**src/rtl/lite_cpu_pkg.sv**
```systemverilog
// rtl/lite_cpu_pkg.sv - shared fetch state encoding and opcode length decode
package lite_cpu_pkg;

  typedef enum logic [1:0] {
    S_REQ   = 2'd0,
    S_WAIT  = 2'd1,
    S_HOLD  = 2'd2,
    S_DRAIN = 2'd3
  } fetch_state_e;

  localparam int LEN_MSB = 7;
  localparam int LEN_LSB = 6;

  // Length field 00 -> 1 byte, 01 -> 2 bytes, 1x -> 3 bytes.
  function automatic logic [1:0] len_of(input logic [7:0] opcode);
    logic [1:0] len;
    case (opcode[LEN_MSB:LEN_LSB])
      2'b00:   len = 2'd1;
      2'b01:   len = 2'd2;
      default: len = 2'd3;
    endcase
    return len;
  endfunction

endpackage

```
**src/rtl/fetch_len_decode.sv**
```systemverilog
// rtl/fetch_len_decode.sv - combinational opcode to instruction length
module fetch_len_decode
  import lite_cpu_pkg::*;
(
  input  logic [7:0] opcode,
  output logic [1:0] instr_len
);

  assign instr_len = len_of(opcode);

endmodule

```
**src/rtl/fetch_unit.sv**
```systemverilog
// rtl/fetch_unit.sv - byte-serial instruction fetch and assembly from program ROM
// One ROM read outstanding at a time; jumps flush partial and in-flight fetches.
module fetch_unit
  import lite_cpu_pkg::*;
#(
  parameter int                   size_addr = 8,
  parameter logic [size_addr-1:0] reset_pc  = '0
) (
  input  logic                 clk,
  input  logic                 rst_n,
  output logic                 rom_read,
  output logic [size_addr-1:0] rom_address,
  input  logic                 rom_ready,
  input  logic [7:0]           rom_data,
  output logic                 instr_valid,
  input  logic                 instr_ready,
  output logic [23:0]          instr,
  output logic [1:0]           instr_len,
  output logic [size_addr-1:0] instr_pc,
  input  logic                 jump,
  input  logic [size_addr-1:0] jump_addr
);

  localparam logic [size_addr-1:0] PcOne = size_addr'(1);

  fetch_state_e         state_q, state_d;
  logic [size_addr-1:0] pc_q, pc_d;
  logic [size_addr-1:0] instr_pc_q, instr_pc_d;
  logic [1:0]           byte_idx_q, byte_idx_d;
  logic [1:0]           len_q, len_d;
  logic [23:0]          instr_q, instr_d;
  logic [1:0]           dec_len;
  logic [1:0]           eff_len;
  logic                 last_byte;
  logic                 capture;

  fetch_len_decode u_len_decode (
    .opcode    (rom_data),
    .instr_len (dec_len)
  );

  // On the opcode byte the stored length is stale, so use the fresh decode.
  assign eff_len   = (byte_idx_q == 2'd0) ? dec_len : len_q;
  assign last_byte = ({1'b0, byte_idx_q} + 3'd1) >= {1'b0, eff_len};
  assign capture   = (state_q == S_WAIT) && rom_ready && !jump;

  always_ff @(posedge clk or negedge rst_n) begin
    if (!rst_n) begin
      state_q <= S_REQ;
    end else begin
      state_q <= state_d;
    end
  end

  always_comb begin
    state_d = state_q;
    case (state_q)
      S_REQ:   state_d = S_WAIT;
      S_WAIT:  if (rom_ready) state_d = last_byte ? S_HOLD : S_REQ;
      S_HOLD:  if (instr_ready) state_d = S_REQ;
      S_DRAIN: if (rom_ready) state_d = S_REQ;
      default: state_d = S_REQ;
    endcase
    // A read already on its way to the ROM must be drained before reissuing.
    if (jump) begin
      case (state_q)
        S_REQ:   state_d = S_DRAIN;
        S_WAIT:  state_d = rom_ready ? S_REQ : S_DRAIN;
        S_HOLD:  state_d = S_REQ;
        S_DRAIN: state_d = rom_ready ? S_REQ : S_DRAIN;
        default: state_d = S_REQ;
      endcase
    end
  end

  always_comb begin
    rom_read    = (state_q == S_REQ);
    instr_valid = (state_q == S_HOLD);
  end

  always_comb begin
    pc_d       = pc_q;
    byte_idx_d = byte_idx_q;
    instr_d    = instr_q;
    len_d      = len_q;
    instr_pc_d = instr_pc_q;
    if (jump) begin
      pc_d       = jump_addr;
      byte_idx_d = 2'd0;
    end else if (capture) begin
      pc_d = pc_q + PcOne;
      case (byte_idx_q)
        2'd0: begin
          instr_d    = {16'h0000, rom_data};
          instr_pc_d = pc_q;
          len_d      = dec_len;
        end
        2'd1:    instr_d[15:8]  = rom_data;
        default: instr_d[23:16] = rom_data;
      endcase
      byte_idx_d = last_byte ? 2'd0 : byte_idx_q + 2'd1;
    end
  end

  always_ff @(posedge clk or negedge rst_n) begin
    if (!rst_n) begin
      pc_q       <= reset_pc;
      byte_idx_q <= 2'd0;
      instr_q    <= 24'h000000;
      len_q      <= 2'd0;
      instr_pc_q <= '0;
    end else begin
      pc_q       <= pc_d;
      byte_idx_q <= byte_idx_d;
      instr_q    <= instr_d;
      len_q      <= len_d;
      instr_pc_q <= instr_pc_d;
    end
  end

  assign rom_address = pc_q;
  assign instr       = instr_q;
  assign instr_len   = len_q;
  assign instr_pc    = instr_pc_q;

endmodule

```
**config.mk**
```make
export PLATFORM = asap7
export DESIGN_NAME = fetch_unit
export DESIGN_NICKNAME = d
export VERILOG_FILES = /design/src/rtl/lite_cpu_pkg.sv /design/src/rtl/fetch_len_decode.sv /design/src/rtl/fetch_unit.sv
export SDC_FILE = /design/constraint.sdc
export NUM_CORES = 1
export LEC_CHECK = 0
export BUFFER_PORTS_ARGS = -buffer_cell BUFx2_ASAP7_75t_R
export CORE_MARGIN = 0.75
export CORE_UTILIZATION = 45
export CORNER = BC
export DETAILED_ROUTE_END_ITERATION = 6
export PLACE_DENSITY = 0.78
export SETUP_SLACK_MARGIN = 30.0
export SLEW_MARGIN = 30
export SYNTH_ARGS = -nofsm -noshare
export SYNTH_HDL_FRONTEND = slang
export SYNTH_SLANG_ARGS = --single-unit
```
**constraint.sdc**
```tcl
# times in ps, capacitances in fF
create_clock -name clk -period 320 [get_ports clk]
set_input_delay 0 -clock clk [delete_from_list [all_inputs] [get_ports clk]]
set_output_delay 0 -clock clk [all_outputs]
set_load 1 [all_outputs]
```
==> results of run 1 <==
[kinds of logic after synthesis]
| logic type | count (synthesis) | synth area share |
|---|---|---|
| buf+inv | 60 | 0.101 |
| other cells | 1 | 0.00133 |
| xor+xnor | 1 | 0.00489 |
| flops | 46 | 0.532 |
| simple gates | 57 | 0.172 |
| compound gates | 58 | 0.188 |
[state kept, by name, indices dropped and copies added, names as in the netlist]
name and cells:
state_q 2, instr_len 2, instr_pc 8, rom_address 8
instr 24, byte_idx_q 2
[power by group]
part | switching, uW | leakage, uW | internal, uW
sequential | 45.9 | 0.00520 | 279
clock | 69.9 | 0.000663 | 58.7
combinational | 154 | 0.0161 | 181
total | 270 | 0.0219 | 519
[per-stage QoR]
step                      power, uW  hold slack [ps]  worst slack [ps]  cell area (um2)  cells
after floorplan                 554            -16.9               146             34.8    268
final                           789             1.78              93.2             45.7    457
after global routing            820             1.43              89.8             45.7    457
after CTS                       789            0.177              98.0             45.4    453
after global placement          641             12.0               117             40.3    386
after detailed placement        644             11.7               114             40.3    386
[worst max-delay path: cells and delay by family (launching register included)]
kind	cells	cell delay [ps]
compound gates	1	17
buf+inv	2	38
flops	1	60
simple gates	2	97
[metal layers]
layer  up-vias  track usage
M7           -            0
M6           0            0
M5           0       0.0307
M4          49       0.0245
M3         218        0.176
M2        1459        0.203
M1        1032            -
[cell type report]
class,instances,area [um2],area share
multi-input cells,116,12.0,0.263
flip-flops and latches,46,17.4,0.381
tie cells,46,2.01,0.0440
clock buffers,7,0.773,0.0169
inverters,51,2.25,0.0491
repair buffers,128,9.35,0.204
well taps,62,1.81,0.0396
clock inverters,1,0.0875,0.00191
[final timing paths]
| path | from | endpoint | slack [ps] | depth (start not counted) |
|---|---|---|---|---|
| max | state_q[0] | rom_address[7] | 93 | 5 |
| max in group asynchronous | rst_n | instr_len[1] | 249 | 5 |
| min in group asynchronous | rst_n | state_q[1] | 3 | 4 |
| min reg2reg | instr[23] | instr[23] | 47 | 2 |
| min | rom_ready | state_q[0] | 2 | 5 |
| max reg2reg | state_q[0] | rom_address[7] | 93 | 5 |
[layout by cell type, fill, tap and decap left out]
master       instances
OR3x2                1
BUFx8                1
AND2x2               3
AND5x2               1
BUFx3                1
BUFx12               1
OR3x1                9
OR2x4                4
XNOR2x2              1
AO32x1              11
INVx2                1
AO221x1              3
OR4x1                3
AND3x1               9
OA31x2               1
AO221x2              1
DFFASRHQNx1         46
NOR2x1               2
NOR3x1               1
AND2x6               1
OR2x2                4
AO21x1              19
INVx4                1
OR5x1                1
NAND2x1             14
AOI21x1              1
OA21x2              18
OA211x2              2
BUFx2              132
NAND2x2              1
OAI21x1              2
TIEHIx1             46
INVx1               50
AND4x1               3
==> results.yml, run 1 <==
detailed_routing:
  drc: 0
  final_antenna_net_count: 0
  vias: 2758
  drt-vias-per-instance: 6.04
  avgRoutedWirePerCell_um: 1.52
  drt_iter0_markers: 42
  routed.top_layer: "M5"
  m4RoutedLength_um: 83
  m2Wirelength_um: 234
  drt_first_pass_iters: 3
  final_wirelength_um: 693
  wl_m3_um: 343
floorplanning:
  die_area_um2: 101
  fp.dieW_um: 10.0
  initial_core_util: 0.459
  coreArea_um2: 71.4
  placementRows: 31
  die_height_um: 10.0
  floorplan.io_pins: 65
yosys:
  synth.top_cell.area_share: 0.532
  synth_sequential_area_ratio: 0.532
  synthesis.area_um2: 32.8
  post-synth-top-count-cell: "INVx1"
  ys_async_sr_fraction: 1.00
  dominant_synthesized_flop_cell: "DFFASRHQNx1"
  syn_avg_cell_area_um2: 0.147
  netlist_top_cells_area: "DFFASRHQNx1 53%, INVx1 6.7%, OA21x2 5.6%"
  synth_warnings: 1
  postSynthRegisterBits: 46
  synthesis.instances: 223
  synthDominantAreaCellType: "DFFASRHQNx1"
  synth.lib_cells_used.distinct: 33
  netlist_top_cells_count: "50 x INVx1, 46 x DFFASRHQNx1, 19 x AO21x1, 18 x OA21x2, 14 x NAND2x1"
worst_setup_path:
  criticalPathCategory: "reg2reg"
  slowest_delay_ps: 67
  cp_data_required_time_ps: 348
  cell_occurring_most_often_along_the_worst_timing_path: "AND4x1"
  critical_path_arrival_ps: 255
  worstPathCellList: "INVx1, AND4x1, AND4x1, AO221x2, BUFx2"
  critical_path.endpoint_type: "flip-flop"
  start_kind: "flip-flop"
  timing.critical_path.fanout_max: 21
  crit_path_top_delay_cell: "AND4x1"
timing:
  max_clock_freq_mhz: 4410
  worst_clock_skew_ps: 4.04
  max_slew_violation_count: 0
  worst_pin_slew_ps: 100
  layout_worst_path_cycle_share: 0.709
  layout_min_cycle_time_ps: 227
  grt_setup_unrepaired: "false"
  final_setup_viols: 0
  relative_slew_slack: 0.687
  timing.final.hold_violations: 0
  setup_tns_final_ps: 0
global_routing:
  grt_overflow_total: 0
  grt_usage: 0.0884
  grt_max_degree: 29
  grt_pass1_wl_um: 1150
  first_global_vias: 2577
layout:
  layout.filler_cells: 385
  n_antenna_cell: 0
  drive_above_1_share: 0.443
  num-nets-final: 415
  area_growth_syn_to_layout_pct: 39.3
  postLayoutCoreUtil: 0.640
clocking:
  cts_tree: "done"
  clk_latency_worst_skew_pair_ps: 41
  total_cts_buffers: 5
  path_clk_slew_ps: 29
  post_cts_setup_repair_buffer_count: 0
  postCtsHoldBufs: 59
  post_cts.resized_instances: 0
  cts_root_buffer: "BUFx2"
  cts.path.max_buffers: 2
  h-tree-depth: 2
  cts_sinks: 46
place:
  detailed_place_hpwl_um: 477
  io_buffers: 64
  gp_congestion: 0.552
run_status:
  status: "finished, final reports clean"
power_and_ir_drop:
  pwr_density_cell_mw_per_mm2: 17300
  max-vdd-ir-drop_mv: 5.03
  static-leakage-power_uw: 0.0219
job:
  max_cap_violations: 0
worst_hold_path:
  hold_path_class: "in2reg"
No activity file was read; power rests on OpenSTA's default activity.
==> inputs of run 2 (changes only) <==
--- a/config.mk
+++ b/config.mk
@@ -5,12 +5,13 @@
 export SDC_FILE = /design/constraint.sdc
 export NUM_CORES = 1
 export LEC_CHECK = 0
+export ABC_AREA = 1
 export BUFFER_PORTS_ARGS = -buffer_cell BUFx2_ASAP7_75t_R
 export CORE_MARGIN = 0.75
 export CORE_UTILIZATION = 45
 export CORNER = BC
 export DETAILED_ROUTE_END_ITERATION = 6
-export PLACE_DENSITY = 0.78
+export PLACE_DENSITY = 0.8
 export SETUP_SLACK_MARGIN = 30.0
 export SLEW_MARGIN = 30
 export SYNTH_ARGS = -nofsm -noshare
==> constraint.sdc (replaced) <==
# times in ps, capacitances in fF
create_clock -name clk -period 190 [get_ports clk]
set_input_delay 0 -clock clk [delete_from_list [all_inputs] [get_ports clk]]
set_output_delay 0 -clock clk [all_outputs]
set_load 1 [all_outputs]
==> results.yml, run 2 <==
power_and_ir_drop:
  intPower_uw: 952
  pwr-share-seq: 0.396
  pwr-share-comb: 0.499
  pwr_density_cell_mw_per_mm2: 30100
  share_clk_of_total_power: 0.105
  netSwitchingPower_uw: 575
  p_sw_frac: 0.377
  power_uw: 1530
  static-leakage-power_uw: 0.0248
  max-vdd-ir-drop_mv: 7.03
worst_setup_path:
  worstPathCellList: "INVx1, AND4x2, NAND2x2, BUFx12f, AND2x4, AOI21x1"
  start_kind: "flip-flop"
  worst_setup_sp: "state_q[0]"
  critical_path.reg2reg.startpoint: "state_q[0]"
  crit_path_top_delay_cell: "DFFASRHQNx1"
  timing.critical_path.fanout_max: 7
  critical_path_arrival_ps: 195
  r2r_cells: 6
  regToRegSetupSlack_ps: 23
  crit_path_end: "instr_len[0]"
  slowest_delay_ps: 47
  criticalPathCategory: "reg2reg"
  critical_path.endpoint_type: "flip-flop"
  cp_data_required_time_ps: 218
  r2r_end: "instr_len[0]"
clocking:
  h-tree-depth: 2
  cts_tree: "done"
  total_cts_buffers: 5
  path_clk_slew_ps: 29
  cts.path.max_buffers: 2
  cts_root_buffer: "BUFx2"
  cts_sinks: 46
  clk_latency_worst_skew_pair_ps: 41
timing:
  timing.hold.ws_ps: 2.98
  worst_clock_skew_ps: 3.95
  max_slew_violation_count: 0
  max_clock_freq_mhz: 5990
  worst_pin_slew_ps: 98.6
  relative_slew_slack: 0.692
  setup_tns_final_ps: 0
  layout_worst_path_cycle_share: 0.879
  grt_setup_unrepaired: "true"
  layout_min_cycle_time_ps: 167
  timing.final.hold_violations: 0
  final_setup_viols: 0
yosys:
  synth.top_cell.area_share: 0.497
  postSynthRegisterBits: 46
  dominant_synthesized_flop_cell: "DFFASRHQNx1"
  synth.lib_cells_used.distinct: 26
  synth_sequential_area_ratio: 0.497
  netlist_top_cells_count: "56 x INVx1, 46 x DFFASRHQNx1, 31 x NOR2x1, 19 x NAND2x1, 14 x OAI21x1"
  synthDominantAreaCellType: "DFFASRHQNx1"
  syn_avg_cell_area_um2: 0.143
  post-synth-top-count-cell: "INVx1"
  synthesis.instances: 246
  synthesis.area_um2: 35.1
  synth_warnings: 1
  ys_async_sr_fraction: 1.00
  netlist_top_cells_area: "DFFASRHQNx1 50%, NOR2x1 7.7%, INVx1 7.0%"
floorplanning:
  die_height_um: 10.3
  placementRows: 32
  initial_core_util: 0.462
  fp.dieW_um: 10.3
  coreArea_um2: 76.0
  die_area_um2: 107
  floorplan.io_pins: 65
layout:
  area_growth_syn_to_layout_pct: 44.4
  num-nets-final: 447
  n_antenna_cell: 0
  postLayoutCoreUtil: 0.667
  number_of_flip_flops_under_the_largest_register_name: 24
  mostFrequentLayoutCells: "119 x BUFx2, 56 x INVx1, 46 x DFFASRHQNx1, 46 x TIEHIx1"
  final_common_cell: "BUFx2"
  fin_area_um2: 50.7
  drive_above_1_share: 0.453
run_status:
  status: "finished, final reports clean"
job:
  max_cap_violations: 0
place:
  place_area_um2: 43.8
  detailed_place_hpwl_um: 504
  gp_congestion: 0.567
  io_buffers: 64
detailed_routing:
  final_antenna_net_count: 0
  vias: 2775
  drt_iter0_markers: 41
  drt-vias-per-instance: 5.66
  avgRoutedWirePerCell_um: 1.53
  final_wirelength_um: 748
  drt_first_pass_iters: 4
  drc: 0
global_routing:
  grt_overflow_total: 0
  grt_pass1_wl_um: 1220
  first_global_vias: 2674
  grt_max_degree: 29
  grt_usage: 0.0873
worst_hold_path:
  hold_path_class: "in2reg"
  hp-start: "jump_addr[6]"
-- run 2: changes by cell type after synthesis, moves of 9 or more --
cell	change
NOR2x1	+29
OA21x2	-16
OAI22x1	+13
OAI21x1	+12
AO32x1	-11
AO21x2	+10
OR3x1	-9
-- run 2: worst max-delay path, delay by kind of cell, from the launching register on --
| family | cells | cell delay, ps |
|---|---|---|
| AOI/OAI and AO/OA | 1 | 8 |
| buffers and inverters | 2 | 31 |
| DFF | 1 | 47 |
| and+or+nand+nor | 3 | 66 |
-- run 2: worst min path at each step --
stage | slack [ps] | endpoint | depth (start not counted)
final | 3 | rom_address[6] | 6
after floorplan | -17 | byte_idx_q[0] | 0
after detailed placement | 16 | rom_address[2] | 3
after CTS | 3 | rom_address[6] | 6
after global placement | 16 | rom_address[2] | 3
after global routing | 2 | rom_address[6] | 6
-- run 2: cells by family (layout without fill, tap and decap cells) --
logic type      count (synthesis)  in the layout  share of synthesized area
buf+inv                        67            202                      0.103
simple gates                   68             68                      0.181
compound gates                 58             58                      0.190
other cells                     1             46                    0.00125
xor+xnor                        6              6                     0.0274
flops                          46             46                      0.497
-- run 2: what timing repair did --
action,in CTS,in global routing
hold endpoints to repair,81,0
gates cloned,2,0
pin swaps,9,6
endpoints found under the setup margin,44,45
resized for setup,23,15
setup buffers,8,2
hold buffers,49,0
-- run 2: power by group through the flow --
stage,Combinational (uW),Clock [uW],Sequential (uW)
2_1_floorplan,438,0,607
6_report,761,161,604
3_5_place_dp,657,0,610
3_3_place_gp,650,0,606
5_1_grt,799,171,611
4_1_cts,736,162,599
-- run 2: through the flow --
| step | instances | setup WS, ps |
|---|---|---|
| 2_1_floorplan | 291 | 17.4 |
| 3_3_place_gp | 422 | 15.1 |
| 3_5_place_dp | 422 | 12.4 |
| 4_1_cts | 488 | 25.2 |
| 5_1_grt | 490 | 16.5 |
| 6_report | 490 | 23.0 |
-- run 2: area by class of cell --
| class | instances | area (um2) |
|---|---|---|
| Fill cell | 382 | 25.4 |
| Sequential cell | 46 | 17.4 |
| Multi-Input combinational cell | 132 | 15.1 |
| Timing Repair Buffer | 137 | 11.2 |
| Inverter | 58 | 2.62 |
| Tie cell | 46 | 2.01 |
| Tap cell | 64 | 1.87 |
| Clock buffer | 6 | 0.437 |
| Clock inverter | 1 | 0.0875 |
-- run 2: per-layer routing --
layer / up-vias / wire length, um / GRT usage
M1: 1061 / - / -
M2: 1471 / 240 / 0.186
M7: - / 0 / 0
M4: 55 / 63 / 0.0187
M6: 0 / 0 / 0
M5: 0 / 29 / 0.0289
M3: 188 / 414 / 0.188
==> inputs of run 3 (changes only) <==
--- a/config.mk
+++ b/config.mk
@@ -11,6 +11,7 @@
 export CORE_UTILIZATION = 45
 export CORNER = BC
 export DETAILED_ROUTE_END_ITERATION = 6
+export MAX_ROUTING_LAYER = M5
 export PLACE_DENSITY = 0.8
 export SETUP_SLACK_MARGIN = 30.0
 export SLEW_MARGIN = 30
==> results.yml, run 3 (synthesis gave the netlist of run 2 again) <==
floorplanning:
  die_area_um2: 107
  floorplan.io_pins: 65
  coreArea_um2: 76.0
  die_height_um: 10.3
  initial_core_util: 0.462
  fp.dieW_um: 10.3
  placementRows: 32
detailed_routing:
  wl_m3_um: 401
  avgRoutedWirePerCell_um: 1.52
  drt-vias-per-instance: 5.61
  drc: 0
  drt_iter0_markers: 71
  m2Wirelength_um: 249
  final_wirelength_um: 747
  drt_first_pass_iters: 2
  final_antenna_net_count: 0
  m4RoutedLength_um: 64
  vias: 2765
layout:
  number_of_flip_flops_under_the_largest_register_name: 24
  mostFrequentLayoutCells: "119 x BUFx2, 56 x INVx1, 46 x DFFASRHQNx1, 46 x TIEHIx1, 23 x NOR2x1"
  multiInputGateArea_um2: 14.8
  n_antenna_cell: 0
  area_growth_syn_to_layout_pct: 44.0
  num-nets-final: 450
  final_common_cell: "BUFx2"
  layout.filler_cells: 361
  drive_above_1_share: 0.445
  postLayoutCoreUtil: 0.665
  area.sequential_um2: 17.4
clocking:
  h-tree-depth: 2
  total_cts_buffers: 5
  cts_tree: "done"
  path_clk_slew_ps: 30
  cts_root_buffer: "BUFx2"
  cts.path.max_buffers: 2
  clk_latency_worst_skew_pair_ps: 41
  cts_sinks: 46
power_and_ir_drop:
  max-vdd-ir-drop_mv: 7.98
  intPower_uw: 953
  p_sw_frac: 0.374
  share_clk_of_total_power: 0.105
  pwr-share-seq: 0.394
  netSwitchingPower_uw: 570
  pwr_density_cell_mw_per_mm2: 30100
  static-leakage-power_uw: 0.0248
  pwr-share-comb: 0.501
worst_setup_path:
  crit_path_top_delay_cell: "DFFASRHQNx1"
  cp.buffers_inverters: 2
  critical_path_arrival_ps: 194
  cp_num_cells: 6
  r2r_cells: 6
  r2r_end: "instr_len[1]"
  regToRegSetupSlack_ps: 23
  crit_path_end: "instr_len[1]"
  timing.critical_path.fanout_max: 7
  worst_setup_sp: "state_q[0]"
  slowest_delay_ps: 47
  crit_family: "simple AND/OR/NAND/NOR gates"
  worstPathCellList: "INVx1, AND4x2, NAND2x2, BUFx12f, NAND2x1, OA21x2"
  critical_path.endpoint_type: "flip-flop"
  start_kind: "flip-flop"
  cp_data_required_time_ps: 218
  critical_path.reg2reg.startpoint: "state_q[0]"
  criticalPathCategory: "reg2reg"
place:
  worst_case_setup_slack_after_placement_ps: 12.6
  detailed_place_hpwl_um: 507
  io_buffers: 64
  gp_congestion: 0.618
global_routing:
  grt_overflow_total: 0
  grt_pass1_wl_um: 1190
  first_global_vias: 2652
  grt_max_degree: 30
  grt_usage: 0.112
timing:
  layout_worst_path_cycle_share: 0.877
  worst_clock_skew_ps: 3.47
  worst_pin_slew_ps: 107
  setup_tns_final_ps: 0
  grt_setup_unrepaired: "true"
  max_clock_freq_mhz: 6000
  max_slew_violation_count: 0
  layout_min_cycle_time_ps: 167
  timing.hold.ws_ps: 2.44
  final_setup_viols: 0
  final_critical_path_setup_slack_ps: 23.4
  timing.final.hold_violations: 0
  relative_slew_slack: 0.665
run_status:
  status: "finished, final reports clean"
job:
  max_cap_violations: 0
worst_hold_path:
  hold_path_class: "in2reg"
  timing.hold.worst_path_depth: 5
[run 3: changes by cell type in the layout (fill, tap and decap cells not counted), sizes merged]
cell  previous run  this run
BUF            143       146
[run 3: worst min-delay path by stage]
stage / from / end / slack [ps]
2_1_floorplan: rst_n / byte_idx_q[0] / -17
3_3_place_gp: jump_addr[2] / rom_address[2] / 16
3_5_place_dp: jump_addr[2] / rom_address[2] / 16
4_1_cts: rom_data[6] / instr[14] / 2
5_1_grt: rom_data[6] / instr[14] / 0.6
6_report: rom_data[6] / instr[14] / 2
[run 3: worst register-to-register path, delay by kind of cell, from the launching register on]
family / cells / stage delay [ps]
simple gates: 3 / 59
flops: 1 / 47
compound gates: 1 / 17
buf+inv: 2 / 31
[run 3: timing repair]
| action | 4_1_cts | 5_1_grt |
|---|---|---|
| gates cloned | 2 | 0 |
| pin swaps | 12 | 5 |
| resized for setup | 18 | 11 |
| endpoints found under the hold margin | 82 | 0 |
| hold buffers | 49 | 0 |
| setup endpoints to repair | 44 | 41 |
| setup buffers | 7 | 6 |
[run 3: power by group through the flow]
stage                     clock [uW]  combinational [uW]  sequential [uW]
final                            160                 762              600
after global routing             171                 801              607
after CTS                        162                 728              598
after detailed placement           0                 658              609
after global placement             0                 650              606
after floorplan                    0                 438              607
[run 3: cell type report]
type / instances / area share
Inverter: 58 / 0.0513
Multi-Input combinational cell: 132 / 0.292
Clock buffer: 6 / 0.00865
Clock inverter: 1 / 0.00173
Sequential cell: 46 / 0.345
Tap cell: 64 / 0.0369
Timing Repair Buffer: 140 / 0.224
Tie cell: 46 / 0.0398
[run 3: per-stage QoR]
stage | total power [uW] | std cells | cell area [um2]
2_1_floorplan | 1040 | 291 | 37.2
3_3_place_gp | 1260 | 422 | 43.8
3_5_place_dp | 1270 | 422 | 43.8
4_1_cts | 1490 | 487 | 49.4
5_1_grt | 1580 | 493 | 50.5
6_report | 1520 | 493 | 50.5
[run 3: metal layers]
metal,global-route usage,up-vias,part of all wire
M1,-,1067,-
M5,0.0316,0,0.044
M3,0.189,183,0.54
M4,0.0199,51,0.086
M6,-,0,0
M2,0.174,1464,0.33
M7,-,-,0
